**config.mk**
```make
export PLATFORM = asap7
export DESIGN_NAME = uart_host_link
export DESIGN_NICKNAME = d
export VERILOG_FILES = /design/src/rtl/uart_host_link.sv
export SDC_FILE = /design/constraint.sdc
export NUM_CORES = 1
export LEC_CHECK = 0
export BUFFER_PORTS_ARGS = -buffer_cell BUFx2_ASAP7_75t_R
export CORE_MARGIN = 1
export CORE_UTILIZATION = 55
export CORNER = TC
export DETAILED_ROUTE_END_ITERATION = 16
export PLACE_DENSITY_LB_ADDON = 0.15
export SLEW_MARGIN = 30
export SYNTH_ARGS = -nofsm -noshare
export SYNTH_HDL_FRONTEND = slang
export SYNTH_SLANG_ARGS = --single-unit
```
**constraint.sdc**
```tcl
# times in ps, capacitances in fF
create_clock -name iclk -period 430 [get_ports iclk]
set_clock_uncertainty 10 [all_clocks]
set_input_delay 86 -clock iclk [delete_from_list [all_inputs] [get_ports iclk]]
set_output_delay 86 -clock iclk [all_outputs]
set_load 3 [all_outputs]
```
**src/rtl/uart_host_link.sv**
```systemverilog
// Host-side UART link for the tracker: sends the init frame and
// receives the result frame, each 8 bytes of 8N1.
module uart_host_link #(
  parameter int CLK_FREQ     = 50_000_000,
  parameter int BAUD         = 115200,
  parameter int TIMEOUT_BITS = 20
) (
  input  logic        iclk,
  input  logic        s_rst_n,
  input  logic        cmd_start,
  input  logic [15:0] cmd_x,
  input  logic [15:0] cmd_y,
  input  logic [15:0] cmd_w,
  input  logic [15:0] cmd_h,
  output logic        cmd_busy,
  output logic        cmd_done,
  output logic        uart_tx_o,
  input  logic        uart_rx_i,
  output logic        res_valid,
  output logic [15:0] res_x,
  output logic [15:0] res_y,
  output logic [15:0] res_w,
  output logic [15:0] res_h,
  output logic        res_err
);

  localparam int CPB  = CLK_FREQ / BAUD;
  localparam int HALF = CPB / 2;
  localparam int TMO  = TIMEOUT_BITS * CPB;
  localparam int CW   = $clog2(CPB + 1);
  localparam int TW   = $clog2(TMO + 1);

  localparam logic [CW-1:0] CPB_M1  = CW'(CPB - 1);
  localparam logic [CW-1:0] HALF_M1 = CW'(HALF - 1);
  localparam logic [TW-1:0] TMO_M1  = TW'(TMO - 1);

  typedef enum logic [2:0] {
    T_IDLE, T_START, T_DATA, T_STOP, T_DONE
  } tx_st_t;

  typedef enum logic [2:0] {
    R_IDLE, R_START, R_DATA, R_STOP, R_WAIT
  } rx_st_t;

  tx_st_t        tx_st;
  logic [CW-1:0] tx_cnt;
  logic [2:0]    tx_bit;
  logic [2:0]    tx_byte;
  logic [7:0]    tx_sh;
  logic [63:0]   tx_frame;

  always_ff @(posedge iclk or negedge s_rst_n) begin
    if (!s_rst_n) begin
      tx_st     <= T_IDLE;
      tx_cnt    <= '0;
      tx_bit    <= '0;
      tx_byte   <= '0;
      tx_sh     <= '0;
      tx_frame  <= '0;
      uart_tx_o <= 1'b1;
      cmd_busy  <= 1'b0;
      cmd_done  <= 1'b0;
    end else begin
      unique case (tx_st)
        // DONE behaves like IDLE so a start on the done cycle is taken
        T_IDLE, T_DONE: begin
          cmd_done <= 1'b0;
          tx_st    <= T_IDLE;
          if (cmd_start) begin
            tx_frame  <= {cmd_x, cmd_y, cmd_w, cmd_h};
            tx_sh     <= cmd_x[15:8];
            tx_cnt    <= '0;
            tx_byte   <= '0;
            uart_tx_o <= 1'b0;
            cmd_busy  <= 1'b1;
            tx_st     <= T_START;
          end
        end
        T_START: begin
          if (tx_cnt == CPB_M1) begin
            tx_cnt    <= '0;
            tx_bit    <= '0;
            uart_tx_o <= tx_sh[0];
            tx_st     <= T_DATA;
          end else begin
            tx_cnt <= tx_cnt + CW'(1);
          end
        end
        T_DATA: begin
          if (tx_cnt == CPB_M1) begin
            tx_cnt <= '0;
            if (tx_bit == 3'd7) begin
              uart_tx_o <= 1'b1;
              tx_st     <= T_STOP;
            end else begin
              tx_bit    <= tx_bit + 3'd1;
              uart_tx_o <= tx_sh[1];
              tx_sh     <= {1'b0, tx_sh[7:1]};
            end
          end else begin
            tx_cnt <= tx_cnt + CW'(1);
          end
        end
        T_STOP: begin
          if (tx_cnt == CPB_M1) begin
            tx_cnt <= '0;
            if (tx_byte == 3'd7) begin
              cmd_busy <= 1'b0;
              cmd_done <= 1'b1;
              tx_st    <= T_DONE;
            end else begin
              tx_byte   <= tx_byte + 3'd1;
              tx_sh     <= tx_frame[55:48];
              tx_frame  <= {tx_frame[55:0], 8'h00};
              uart_tx_o <= 1'b0;
              tx_st     <= T_START;
            end
          end else begin
            tx_cnt <= tx_cnt + CW'(1);
          end
        end
        default: tx_st <= T_IDLE;
      endcase
    end
  end

  rx_st_t        rx_st;
  logic          rx_s1;
  logic          rx_s2;
  logic          rx_q;
  logic [CW-1:0] rx_cnt;
  logic [2:0]    rx_bit;
  logic [2:0]    rx_idx;
  logic [7:0]    rx_sh;
  logic [55:0]   rx_asm;
  logic [TW-1:0] tmo_cnt;

  always_ff @(posedge iclk or negedge s_rst_n) begin
    if (!s_rst_n) begin
      rx_st     <= R_IDLE;
      rx_s1     <= 1'b1;
      rx_s2     <= 1'b1;
      rx_q      <= 1'b1;
      rx_cnt    <= '0;
      rx_bit    <= '0;
      rx_idx    <= '0;
      rx_sh     <= '0;
      rx_asm    <= '0;
      tmo_cnt   <= '0;
      res_valid <= 1'b0;
      res_err   <= 1'b0;
      res_x     <= '0;
      res_y     <= '0;
      res_w     <= '0;
      res_h     <= '0;
    end else begin
      rx_s1     <= uart_rx_i;
      rx_s2     <= rx_s1;
      rx_q      <= rx_s2;
      res_valid <= 1'b0;
      res_err   <= 1'b0;
      unique case (rx_st)
        R_IDLE: begin
          if (rx_q && !rx_s2) begin
            rx_cnt <= '0;
            rx_st  <= R_START;
          end else if (rx_idx != 3'd0) begin
            if (tmo_cnt == TMO_M1) begin
              res_err <= 1'b1;
              rx_idx  <= '0;
              tmo_cnt <= '0;
            end else begin
              tmo_cnt <= tmo_cnt + TW'(1);
            end
          end
        end
        // a start bit that is high again at mid-bit was only a glitch
        R_START: begin
          if (rx_cnt == HALF_M1) begin
            rx_cnt <= '0;
            rx_bit <= '0;
            rx_st  <= rx_s2 ? R_IDLE : R_DATA;
          end else begin
            rx_cnt <= rx_cnt + CW'(1);
          end
        end
        R_DATA: begin
          if (rx_cnt == CPB_M1) begin
            rx_cnt <= '0;
            rx_sh  <= {rx_s2, rx_sh[7:1]};
            if (rx_bit == 3'd7) rx_st <= R_STOP;
            else rx_bit <= rx_bit + 3'd1;
          end else begin
            rx_cnt <= rx_cnt + CW'(1);
          end
        end
        R_STOP: begin
          if (rx_cnt == CPB_M1) begin
            rx_cnt  <= '0;
            tmo_cnt <= '0;
            rx_idx  <= '0;
            if (rx_s2) begin
              rx_st  <= R_IDLE;
              rx_asm <= {rx_asm[47:0], rx_sh};
              if (rx_idx == 3'd7) begin
                {res_x, res_y, res_w, res_h} <= {rx_asm, rx_sh};
                res_valid <= 1'b1;
              end else begin
                rx_idx <= rx_idx + 3'd1;
              end
            end else begin
              res_err <= 1'b1;
              rx_st   <= R_WAIT;
            end
          end else begin
            rx_cnt <= rx_cnt + CW'(1);
          end
        end
        R_WAIT: begin
          if (rx_s2) rx_st <= R_IDLE;
        end
        default: rx_st <= R_IDLE;
      endcase
    end
  end

endmodule
```
**asap7_excerpts/config.mk**
```make
# From asap7/config.mk (excerpt)
# The design's config.mk overrides what is set with ?=.
export DONT_USE_CELLS          = *x1p*_ASAP7* *xp*_ASAP7*
export DONT_USE_CELLS          += SDF* ICG*
export IO_PLACER_H             ?= M4
export IO_PLACER_V             ?= M5
export MIN_ROUTING_LAYER       ?= M2
export MIN_CLK_ROUTING_LAYER   ?= M4
export MAX_ROUTING_LAYER       ?= M7
```
**asap7_excerpts/tech.lef**
```lef
# From asap7/lef/asap7_tech_1x_201209.lef (excerpt)
LAYER M1
  TYPE ROUTING ;
  DIRECTION VERTICAL ;
  PITCH 0.036 ;
  WIDTH 0.018 ;
END M1
LAYER M2
  TYPE ROUTING ;
  DIRECTION HORIZONTAL ;
  WIDTH 0.018 ;
  PITCH 0.045 0.036 ;
END M2
LAYER M3
  TYPE ROUTING ;
  DIRECTION VERTICAL ;
  PITCH 0.036 ;
  WIDTH 0.018 ;
END M3
LAYER M4
  TYPE ROUTING ;
  DIRECTION HORIZONTAL ;
  PITCH 0.048 ;
  WIDTH 0.024 ;
END M4
LAYER M5
  TYPE ROUTING ;
  DIRECTION VERTICAL ;
  PITCH 0.048 ;
  WIDTH 0.024 ;
END M5
LAYER M6
  TYPE ROUTING ;
  DIRECTION HORIZONTAL ;
  PITCH 0.064 ;
  WIDTH 0.032 ;
END M6
LAYER M7
  TYPE ROUTING ;
  DIRECTION VERTICAL ;
  PITCH 0.064 ;
  WIDTH 0.032 ;
  TYPE ROUTING ;
  DIRECTION VERTICAL ;
END M7
# From asap7/lef/asap7sc7p5t_28_R_1x_220121a.lef (excerpt)
SITE asap7sc7p5t
  CLASS CORE ;
  SIZE 0.054 BY 0.270 ;
END asap7sc7p5t
```
**asap7_excerpts/setRC.tcl**
```tcl
# From asap7/setRC.tcl (excerpt)
# kohm/um and fF/um, for estimates until the routed wires are extracted.
set_layer_rc -layer M2 -resistance 4.62311E-02 -capacitance 1.84542E-01
set_layer_rc -layer M3 -resistance 3.63251E-02 -capacitance 1.53955E-01
set_layer_rc -layer M4 -resistance 2.03083E-02 -capacitance 1.89434E-01
set_layer_rc -layer M5 -resistance 1.93005E-02 -capacitance 1.71593E-01
set_layer_rc -layer M6 -resistance 1.18619E-02 -capacitance 1.76146E-01
set_layer_rc -layer M7 -resistance 1.25311E-02 -capacitance 1.47030E-01
set_wire_rc -signal -resistance 3.23151E-02 -capacitance 1.73323E-01
set_wire_rc -clock -resistance 5.13971E-02 -capacitance 1.44549E-01
```
**asap7_excerpts/cells.lib**
```liberty
/* Parts of the Liberty data used for synthesis and timing (excerpt, values as in the source).
   Cells: for some kinds of gate, the type with the most instances after synthesis of the first run.
   Some cells of the worst setup path after layout of the first run are included. Some of that
   path's arcs have their delay table, in full. All files have the units and conditions of the
   first. Other cells, attributes and tables are omitted. */
/* asap7/lib/NLDM/asap7sc7p5t_AO_RVT_TT_nldm_211120.lib.gz */
library (asap7sc7p5t_AO_RVT_TT_nldm_211120) {
  delay_model : table_lookup;
  capacitive_load_unit (1,ff);
  leakage_power_unit : "1pW";
  time_unit : "1ps";
  voltage_unit : "1V";
  nom_temperature : 25;
  nom_voltage : 0.7;
  operating_conditions (PVT_0P7V_25C) {
    process : 1;
    temperature : 25;
    voltage : 0.7;
  }
  cell (AOI21x1_ASAP7_75t_R) {
    area : 0.11664;
    leakage_power () {
      value : 126.959;
    }
    pin (Y) {
      direction : output;
      function : "(!A1 * !B) + (!A2 * !B)";
    }
    pin (A1) {
      direction : input;
      capacitance : 1.11252;
    }
    pin (A2) {
      direction : input;
      capacitance : 0.963289;
    }
    pin (B) {
      direction : input;
      capacitance : 1.13437;
    }
  }
}
/* asap7/lib/NLDM/asap7sc7p5t_SEQ_RVT_TT_nldm_220123.lib */
library (asap7sc7p5t_SEQ_RVT_TT_nldm_220123) {
  cell (DFFASRHQNx1_ASAP7_75t_R) {
    area : 0.37908;
    leakage_power () {
      value : 288.555;
    }
    pin (QN) {
      direction : output;
      function : "IQN";
    }
    pin (CLK) {
      direction : input;
      capacitance : 0.462899;
    }
    pin (D) {
      direction : input;
      capacitance : 0.561679;
    }
    pin (RESETN) {
      direction : input;
      capacitance : 0.73979;
    }
    pin (SETN) {
      direction : input;
      capacitance : 1.07945;
    }
    ff (IQN,IQNN) {
      clear : "!SETN";
      clocked_on : "CLK";
      next_state : "!D";
      preset : "!RESETN";
    }
  }
}
/* asap7/lib/NLDM/asap7sc7p5t_SIMPLE_RVT_TT_nldm_211120.lib.gz */
library (asap7sc7p5t_SIMPLE_RVT_TT_nldm_211120) {
  lu_table_template (delay_template_7x7_x1) {
    variable_1 : input_net_transition;
    variable_2 : total_output_net_capacitance;
  }
  cell (AND2x2_ASAP7_75t_R) {
    area : 0.08748;
    leakage_power () {
      value : 149.786;
    }
    pin (Y) {
      direction : output;
      function : "(A * B)";
      timing () {
        related_pin : "B";
        timing_sense : positive_unate;
        timing_type : combinational;
        cell_fall (delay_template_7x7_x1) {
          index_1 ("5, 10, 20, 40, 80, 160, 320");
          index_2 ("1.44, 2.88, 5.76, 11.52, 23.04, 46.08, 92.16");
          values ( \
            "19.0076, 22.1021, 27.4, 37.0981, 55.9564, 93.4625, 168.359", \
            "20.6979, 23.8095, 29.1045, 38.8141, 57.6798, 95.1968, 170.106", \
            "24.3725, 27.4639, 32.7735, 42.4365, 61.305, 98.8263, 173.737", \
            "30.8326, 34.0313, 39.3245, 49.0644, 67.8802, 105.382, 180.273", \
            "39.9316, 43.3393, 48.9381, 58.8166, 77.7734, 115.191, 190.062", \
            "52.7046, 56.5145, 62.5248, 72.6568, 91.5942, 129.17, 203.843", \
            "70.514, 74.9035, 81.5415, 92.181, 111.274, 148.692, 223.792" \
          );
        }
      }
    }
    pin (A) {
      direction : input;
      capacitance : 0.483326;
    }
    pin (B) {
      direction : input;
      capacitance : 0.526322;
    }
  }
  cell (OR4x1_ASAP7_75t_R) {
    area : 0.10206;
    pin (Y) {
      direction : output;
      function : "(A) + (B) + (C) + (D)";
      timing () {
        related_pin : "D";
        timing_sense : positive_unate;
        timing_type : combinational;
        cell_fall (delay_template_7x7_x1) {
          index_1 ("5, 10, 20, 40, 80, 160, 320");
          index_2 ("0.72, 1.44, 2.88, 5.76, 11.52, 23.04, 46.08");
          values ( \
            "36.674, 40.7448, 47.3437, 58.3922, 78.1093, 115.792, 190.54", \
            "37.6846, 41.7428, 48.3407, 59.393, 79.099, 116.809, 191.546", \
            "39.549, 43.6281, 50.2253, 61.2706, 80.98, 118.685, 193.412", \
            "42.9612, 47.0284, 53.5922, 64.6341, 84.3385, 122.039, 196.768", \
            "47.8582, 52.0525, 58.8766, 70.0989, 89.9795, 127.712, 202.461", \
            "54.7942, 59.236, 66.3184, 77.8726, 98.0583, 136.125, 210.858", \
            "65.7483, 70.5089, 78.165, 90.1969, 110.737, 148.931, 224.166" \
          );
        }
      }
    }
    pin (A) {
      direction : input;
      capacitance : 0.596175;
    }
    pin (B) {
      direction : input;
      capacitance : 0.551855;
    }
    pin (C) {
      direction : input;
      capacitance : 0.547777;
    }
    pin (D) {
      direction : input;
      capacitance : 0.567232;
    }
  }
}
```
; ---- The excerpt's cells in the synthesized netlist of the first run
[synth_cell_usage]
columns = lib_cell, n, area_um2
row1 = DFFASRHQNx1, 250, 94.770
row2 = AOI21x1, 183, 21.345
row3 = AND2x2, 134, 11.722
row4 = OR4x1, 15, 1.531
row5 = types not in the excerpt (28), 559, 47.968
row6 = all cells, 1141, 177.337

; ---- Cell delays on the worst setup path of the routed design of the first run
; Loads are pin plus wire capacitance. Wire resistance can move a delay away from a plain table lookup.
[layout_launch]
kind = register to register
launch_clk_at_ps = 100.1
[layout_path_arcs]
columns = lib_cell, arc, edge_in_out, wire_delay_in_ps, input_transition_ps, load_fF, cell_delay_ps
row1 = DFFASRHQNx1, CLK->QN, rise->fall, 0.0, 14.7, 3.24, 72.1
row2 = OR2x2, B->Y, fall->fall, 0.2, 41.1, 0.56, 31.4
row3 = OR5x1, E->Y, fall->fall, 0.0, 9.1, 3.35, 59.9
row4 = OR4x1, D->Y, fall->fall, 0.5, 36.4, 1.67, 47.4
row5 = OR4x1, D->Y, fall->fall, 0.2, 21.8, 4.42, 56.0
row6 = BUFx3, A->Y, fall->fall, 0.8, 41.8, 19.39, 46.0
row7 = AND2x2, B->Y, fall->fall, 7.3, 57.9, 1.36, 34.7
row8 = AOI21x1, B->Y, fall->rise, 0.2, 11.3, 0.67, 11.9
[layout_path_end]
arrival_ps = 468.8
t_required_ps = 496.6
setup_slack_ps = 27.8

==> impl_metrics.ini, run 1 <==
[critical_path]
max_stage_delay_ps = 72
cp.depth = 7
crit_chain = OR2x2 > OR5x1 > OR4x1 > OR4x1 > BUFx3 > AND2x2 > AOI21x1
cp_slowest_cell = DFFASRHQNx1
cp-start-kind = register
cp_top_family = simple AND/OR/NAND/NOR gates
cp_common_cell = OR4x1
reg2reg_depth = 7
worstSetupEndpointType = register
required_ps = 497
crit_arrival_ps = 469
cp.buffers_inverters = 1
critPathKind = register to register
cp_max_fo = 27

[route]
drc = 0
vias = 11552
avgViaCountPerCell = 6.901
firstDrtPassIters = 4
wl_mm = 3.245
drt_iter0_markers = 366
drtAntennaViolNets = 0
wire_per_inst_um = 1.938

[timing]
tightest_slew_ps = 175.7
setup_ws_ps = 27.85
slew_viol_final = 0
slew_headroom_pct = 45.10
max_freq_ghz = 2.487
hold_ws_ps = 7.817
hold_viol_final = 0
setup_viol = 0
rsz0062_at_grt = no
period_needed_ps = 402.2
setup_tns_ps = 0
fin_crit_sh_pct = 93.52

[power_and_ir_drop]
switching_share_pct = 29.92
clockPowerShare_pct = 37.1
p_leak_nw = 155.1
ir_drop_uv = 2387
intPower_mw = 1.050
power_mw = 1.498
combPwrFrac_pct = 17.2
cellPowerDensity_nw_per_um2 = 7201
p_sw_mw = 0.4481
seqPwrFrac_pct = 45.7

[final_layout]
area_growth_pct = 17.29
n_antenna_cell = 0
drive_above_1_share_pct = 29.83
nNetsFinal = 1592
final_cells = 1674
final_cell_area_um2 = 208.0
finalCoreUtilization_pct = 65.11

[cts]
cts_setup_buffers = 0
path_clk_slew_ps = 16
htree_levels = 1
cts_resized = 0
clock_latency_ps = 102
cts_hold_buffers = 5
cts_tree = done
cts-root-buf = BUFx4
cts_buffers = 30
clock_path_buffers = 3
clock-sinks = 250

[global_routing]
overflow = 0
grt_start_max_net_pins = 92
track_usage_pct = 9.770
m2_usage_pct = 24.39
use_m4_pct = 1.727
m3_usage_pct = 19.62
grt.busiest_layer = M2
grt_pass1_wl_mm = 5.316
grt_pass1_vias = 10716

[placed_design]
gp_congestion = 0.5458
place_hpwl_mm = 2.282
dpl_cell_area_um2 = 200.1
place_ws_ps = 32.03
port_buffers = 136
place_inst = 1619

[floorplanning]
row_count = 66
core_area_um2 = 319.5
ios = 137
die_y_um = 19.96
dieArea_um2 = 398.2
die_w_um = 19.96
initial_core_util_pct = 55.51

[synthesis]
synth_top_cell_by_area = DFFASRHQNx1
async_reset_ff_share_pct = 100.0
syn_avg_cell_area_um2 = 0.1554
synth-adder-area-share_pct = 0
ys_warn_count = 1
synth_ff_type = DFFASRHQNx1
synth_top_cell_area_share_pct = 53.44
synth-xor-area-share_pct = 0.8139
synth.distinct_cells = 32
synth_common_cells = DFFASRHQNx1 (250), AOI21x1 (183), AND2x2 (134), INVx1 (121), NAND2x1 (86)
syn_inst = 1141
synthMostInstantiatedCell = DFFASRHQNx1
synth_comb_area_leader = compound AO/OA/AOI/OAI gates
synth_compound_area_share_pct = 22.26
yosysSeqAreaShare_pct = 53.44
synth_seq_cells = 250
ys_top_cells_by_area = DFFASRHQNx1 (53%), AOI21x1 (12%), AND2x2 (6.6%)
syn-cell-area_um2 = 177.3
synth_simple_gate_area_share_pct = 17.53

[outcome]
status = finished clean

[min_path]
hold_class = input pin to register
holdPathStages = 3

[run]
maxCapViolCount = 0
## tightest hold or removal path: stages
cell	delay, ps
BUFx2	16
AND3x1	15
AO21x1	17
## power groups by stage
| stage | registers, mW | logic (mW) | clock network, mW |
|---|---|---|---|
| final | 0.685 | 0.257 | 0.556 |
| after global routing | 0.691 | 0.273 | 0.586 |
| after CTS | 0.685 | 0.257 | 0.562 |
| after detailed placement | 0.696 | 0.255 | 0 |
| after global placement | 0.695 | 0.251 | 0 |
| after floorplan | 0.674 | 0.221 | 0 |
## final timing paths
kind                                            end  slack (ps)             startpoint
setup / recovery               res_y[7]$_DFFE_PN0P_          28  rx_cnt[8]$_DFFE_PN0P_
hold / removal              tx_frame[0]$_DFFE_PN0P_           8               cmd_h[0]
setup reg to reg               res_y[7]$_DFFE_PN0P_          28  rx_cnt[8]$_DFFE_PN0P_
hold reg to reg                     rx_s2$_DFF_PN1_          35        rx_s1$_DFF_PN1_
max in group asynchronous  tx_frame[36]$_DFFE_PN0P_         276                s_rst_n
min in group asynchronous     res_x[14]$_DFFE_PN0P_           9                s_rst_n
## state kept, by name (all words and copies together), names as in the netlist, 9 cells and up
name and count:
rx_asm 56, tx_frame 56, res_h 16, res_w 16, res_x 16, res_y 16, tmo_cnt 14, rx_cnt 9
tx_cnt 9
## layout by cell type (no fill, tap or decap), drive strengths merged, types with 4 or more instances in the layout
master,n
OAI22,4
OA211,60
AND4,4
AND2,134
XOR2,5
TIEHI,250
AND5,6
OR2,7
OR4,15
OAI21,16
OR5,5
XNOR2,4
INV,122
OA21,23
AO21,44
AOI21,183
AO32,4
NAND2,86
NOR2,18
BUF,220
DFFASRHQN,250
OR3,25
AND3,43
## kinds of logic (layout without fill, tap and decap cells)
kind of cell           count (synthesis)  after routing
other                                  1            250
flip-flops                           250            250
AO/OA/AOI/OAI                        345            345
XOR/XNOR                               9              9
AND/OR/NAND/NOR                      346            346
buffers and inverters                190            342
## layer usage
metal | wire length, um | share of wire [%] | vias up
M4 | 262 | 8.1 | 130
M1 | - | - | 4337
M2 | 1238 | 38 | 6508
M3 | 1619 | 50 | 577
M6 | 0 | 0 | 0
M5 | 125 | 3.9 | 0
M7 | 0 | 0 | -
## final cells by class
class                           count  area [um2]
Clock inverter                      1     0.07290
Clock buffer                       49       7.421
Tie cell                          250       10.94
Multi-Input combinational cell    700       72.01
Tap cell                          132       3.849
Sequential cell                   250       94.77
Fill cell                        1673       111.5
Inverter                          121       5.322
Timing Repair Buffer              171       13.62
No activity file was read; power rests on OpenSTA's default activity.
==> run 2: changes to the inputs <==
--- a/config.mk
+++ b/config.mk
@@ -10,7 +10,8 @@
 export CORE_UTILIZATION = 55
 export CORNER = TC
 export DETAILED_ROUTE_END_ITERATION = 16
-export PLACE_DENSITY_LB_ADDON = 0.15
+export PLACE_DENSITY = 0.77
+export REMOVE_ABC_BUFFERS = 1
 export SLEW_MARGIN = 30
 export SYNTH_ARGS = -nofsm -noshare
 export SYNTH_HDL_FRONTEND = slang
==> run 2 against run 1 <==
Effect of this change: final area barely moved; hold slack gained 0.35 ps; core utilization about the same; total power shrank 0.25%.
==> impl_metrics.ini, run 2 (synthesized netlist as in run 1, its figures left out) <==
[final_layout]
final_cell_area_um2 = 208.0
multi_input_area_um2 = 72.01
area_growth_pct = 17.31
final_cells = 1667
n_antenna_cell = 0
reg.largest.list = rx_asm (56), tx_frame (56)
finalCoreUtilization_pct = 65.12
drive_above_1_share_pct = 29.51
final_cell_mix = DFFASRHQNx1 (250), TIEHIx1 (250), AOI21x1 (183)
regArea_um2 = 94.77
nNetsFinal = 1587
fill_cells = 1677

[critical_path]
critPathKind = register to register
worstSetupEndpointType = register
required_ps = 495
crit_chain = OR2x2 > OR5x1 > OR4x1 > OR4x1 > BUFx3 > AND2x2 > AOI21x1
crit_arrival_ps = 463
cp_top_family = simple AND/OR/NAND/NOR gates
max_stage_delay_ps = 73
cp_common_cell = OR4x1
cp-start-kind = register
reg2reg_depth = 7
cp_max_fo = 23
crit_path_start = rx_cnt[8]$_DFFE_PN0P_
r2r_slack_ps = 32
r2r-end = res_x[10]$_DFFE_PN0P_
cp.buffers_inverters = 1
cp_slowest_cell = DFFASRHQNx1
worstReg2RegStart = rx_cnt[8]$_DFFE_PN0P_

[min_path]
holdPathStages = 3
worstHoldEndpoint = tx_frame[5]$_DFFE_PN0P_
hold_class = input pin to register
min-delay-start = cmd_h[5]

[cts]
path_clk_slew_ps = 16
cts_tree = done
clock-sinks = 250
htree_levels = 1
clock_path_buffers = 3
cts_buffers = 29
cts_setup_buffers = 0
cts-root-buf = BUFx4
clock_latency_ps = 100

[floorplanning]
die_w_um = 19.96
ios = 137
core_area_um2 = 319.5
die_y_um = 19.96
row_count = 66
initial_core_util_pct = 55.51
dieArea_um2 = 398.2

[route]
avgViaCountPerCell = 6.955
drt_iter0_markers = 540
vias = 11594
drc = 0
firstDrtPassIters = 4
wl_mm = 3.162
wire_per_inst_um = 1.897
drtAntennaViolNets = 0

[timing]
max_freq_ghz = 2.512
fin_crit_sh_pct = 92.58
slew_headroom_pct = 39.38
hold_ws_ps = 8.171
rsz0062_at_grt = no
slew_viol_final = 0
setup_viol = 0
setup_tns_ps = 0
tightest_slew_ps = 194.0
hold_viol_final = 0
setup_ws_ps = 31.92
period_needed_ps = 398.1

[global_routing]
grt_start_max_net_pins = 105
overflow = 0
grt_pass1_wl_mm = 5.204
grt_pass1_vias = 10700
track_usage_pct = 9.514

[run]
maxCapViolCount = 0

[placed_design]
gp_congestion = 0.5454
port_buffers = 136
place_inst = 1616
dpl_cell_area_um2 = 200.4
place_ws_ps = 36.21
place_hpwl_mm = 2.226

[power_and_ir_drop]
power_mw = 1.494
p_leak_nw = 155.8
ir_drop_uv = 2679
cellPowerDensity_nw_per_um2 = 7182

[outcome]
status = finished clean
## run 2: changes by cell type in the layout (fill, tap and decap cells not counted), sizes merged
cell / change
BUF: -7
## run 2: final cells by class
cell class | instances | share of cell area [%]
Sequential cell | 250 | 45.56
Timing Repair Buffer | 167 | 6.637
Clock inverter | 1 | 0.03504
Multi-Input combinational cell | 700 | 34.62
Inverter | 121 | 2.558
Tap cell | 132 | 1.850
Clock buffer | 46 | 3.490
Tie cell | 250 | 5.257
## run 2: where the power goes
part | leakage, nW | internal [mW] | switching [mW]
clock network | 9.85 | 0.319 | 0.235
logic | 107 | 0.126 | 0.130
registers | 38.7 | 0.602 | 0.0821
total | 156 | 1.05 | 0.447
## run 2: timing repair
action,in CTS,in global routing
hold endpoints to repair,66,7
hold buffers,3,1
resized for setup,0,0
## run 2: per-layer routing
metal	global-route usage [%]	routed length, um	vias up
M3	19.74	1627	641
M2	23.16	1163	6490
M1	-	-	4325
M4	1.621	251	138
M5	2.114	120	0
M6	0	0	0
M7	0	0	-
## run 2: tightest hold or removal path, delay by kind of cell
kind | cells | cell delay [ps]
AOI/OAI and AO/OA | 1 | 17
buffers and inverters | 1 | 15
and+or+nand+nor | 1 | 14
## run 2: worst max path at each step
stage,to,depth (start not counted)
detailed placement,res_x[10]$_DFFE_PN0P_,7
CTS,res_x[10]$_DFFE_PN0P_,7
finish,res_x[10]$_DFFE_PN0P_,7
floorplan,tx_byte[1]$_DFFE_PN0P_,5
global placement,res_x[10]$_DFFE_PN0P_,7
global route,res_x[2]$_DFFE_PN0P_,7
==> run 3: changes to the inputs <==
==> constraint.sdc (replaced) <==
# times in ps, capacitances in fF
create_clock -name iclk -period 450 [get_ports iclk]
set_clock_uncertainty 10 [all_clocks]
set_input_delay 90 -clock iclk [delete_from_list [all_inputs] [get_ports iclk]]
set_output_delay 90 -clock iclk [all_outputs]
set_load 3 [all_outputs]
==> run 3 against run 2 <==
Effect of this change: worst setup slack improved by 1.1 ps; die area is the same; hold slack better by 1.9 ps; core utilization down 0.13 points; clock power shrank 1%; sequential cell count is the same; critical path depth is the same; fmax fell by 4.5%; sequential share of layout area is 0.090 points higher; combinational power shrank 5%.
==> impl_metrics.ini, run 3 (synthesized netlist as in run 1, its figures left out) <==
[power_and_ir_drop]
switching_share_pct = 29.62
power_mw = 1.443
seqPwrFrac_pct = 45.3
cellPowerDensity_nw_per_um2 = 6948
p_sw_mw = 0.4272
ir_drop_uv = 2491
intPower_mw = 1.015
p_leak_nw = 154.1
combPwrFrac_pct = 16.9
clockPowerShare_pct = 37.8

[route]
firstDrtPassIters = 4
drc = 0
wire_per_inst_um = 1.911
drt_iter0_markers = 446
avgViaCountPerCell = 6.987
dr_wl_m4_um = 270
drtAntennaViolNets = 0
m3_length_mm = 1.657
wl_m2_mm = 1.154
wl_mm = 3.185
vias = 11647

[cts]
htree_levels = 1
clock-sinks = 250
cts_setup_buffers = 0
cts_tree = done
cts-root-buf = BUFx4
clock_latency_ps = 103
clock_path_buffers = 3
cts_hold_buffers = 4
cts_buffers = 30
path_clk_slew_ps = 15
cts_resized = 0

[floorplanning]
core_area_um2 = 319.5
die_y_um = 19.96
initial_core_util_pct = 55.51
ios = 137
row_count = 66
dieArea_um2 = 398.2
die_w_um = 19.96

[critical_path]
cp.depth = 7
cp_max_fo = 56
reg2reg_depth = 7
crit_arrival_ps = 490
cp_common_cell = OR4x1
cp_slowest_cell = DFFASRHQNx1
max_stage_delay_ps = 79
cp.buffers_inverters = 1
cp-start-kind = register
cp_top_family = simple AND/OR/NAND/NOR gates
worstSetupEndpointType = register
required_ps = 523
critPathKind = register to register
crit_chain = OR2x2 > OR5x1 > OR4x1 > OR4x1 > BUFx6f > AND2x2 > AOI21x1

[placed_design]
place_ws_ps = 44.77
port_buffers = 136
dpl_cell_area_um2 = 199.5
place_hpwl_mm = 2.212
gp_congestion = 0.5490
place_inst = 1612

[timing]
hold_ws_ps = 10.06
tightest_slew_ps = 228.7
period_needed_ps = 417.0
setup_tns_ps = 0
setup_viol = 0
slew_viol_final = 0
max_freq_ghz = 2.398
setup_ws_ps = 33.01
slew_headroom_pct = 28.54
rsz0062_at_grt = no
fin_crit_sh_pct = 92.66
hold_viol_final = 0

[final_layout]
final_cell_mix = DFFASRHQNx1 (250), TIEHIx1 (250), AOI21x1 (183)
finalCoreUtilization_pct = 64.99
drive_above_1_share_pct = 29.51
final_cells = 1667
area_growth_pct = 17.08
nNetsFinal = 1585
final_cell_area_um2 = 207.6
n_antenna_cell = 0
reg.largest.list = rx_asm (56), tx_frame (56)

[global_routing]
grt_pass1_vias = 10906
grt_start_max_net_pins = 105
grt_pass1_wl_mm = 5.317
overflow = 0
track_usage_pct = 9.714

[outcome]
status = finished clean

[min_path]
hold_class = input pin to async pin

[run]
maxCapViolCount = 0
-- run 3: cell types whose count changed in the layout (fill, tap and decap cells not counted) --
| cell | delta |
|---|---|
| BUFx10 | -1 |
| BUFx8 | +2 |
| BUFx24 | -1 |
| BUFx6f | -1 |
| BUFx3 | -3 |
| BUFx2 | +4 |
-- run 3: cell type report --
cell class | instances | area, um2
Clock inverter | 1 | 0.07290
Tie cell | 250 | 10.94
Multi-Input combinational cell | 700 | 72.01
Sequential cell | 250 | 94.77
Inverter | 121 | 5.322
Fill cell | 1693 | 111.9
Timing Repair Buffer | 164 | 13.01
Clock buffer | 49 | 7.655
Tap cell | 132 | 3.849
-- run 3: path summary, 6_finish.rpt --
path / start / end / slack (ps)
worst max-delay path: rx_cnt[7]$_DFFE_PN0P_ / res_w[12]$_DFFE_PN0P_ / 33
worst min-delay path: s_rst_n / res_x[5]$_DFFE_PN0P_ / 10
worst max register to register: rx_cnt[7]$_DFFE_PN0P_ / res_w[12]$_DFFE_PN0P_ / 33
worst min register to register: rx_s1$_DFF_PN1_ / rx_s2$_DFF_PN1_ / 38
max in group asynchronous: s_rst_n / tx_frame[45]$_DFFE_PN0P_ / 244
min in group iclk: cmd_h[6] / tx_frame[6]$_DFFE_PN0P_ / 10
-- run 3: power groups by stage --
stage	logic [mW]	registers, mW	clock network, mW
2_1_floorplan	0.193	0.655	0
3_3_place_gp	0.238	0.663	0
3_5_place_dp	0.242	0.664	0
4_1_cts	0.243	0.654	0.550
5_1_grt	0.260	0.660	0.572
6_report	0.244	0.653	0.546
-- run 3: routing by layer --
layer | GRT usage (%) | vias up | part of all wire (%)
M6 | 0 | 0 | 0
M7 | 0 | - | 0
M5 | 2.094 | 0 | 3.2
M1 | - | 4323 | -
M3 | 20.28 | 658 | 52
M4 | 1.824 | 136 | 8.5
M2 | 23.37 | 6530 | 36
-- run 3: worst reg2reg max path, stage by stage, from the launching register on --
cell and delay [ps]:
DFFASRHQNx1 79, OR2x2 32, OR5x1 59, OR4x1 46, OR4x1 54, BUFx6f 36
AND2x2 68, AOI21x1 13
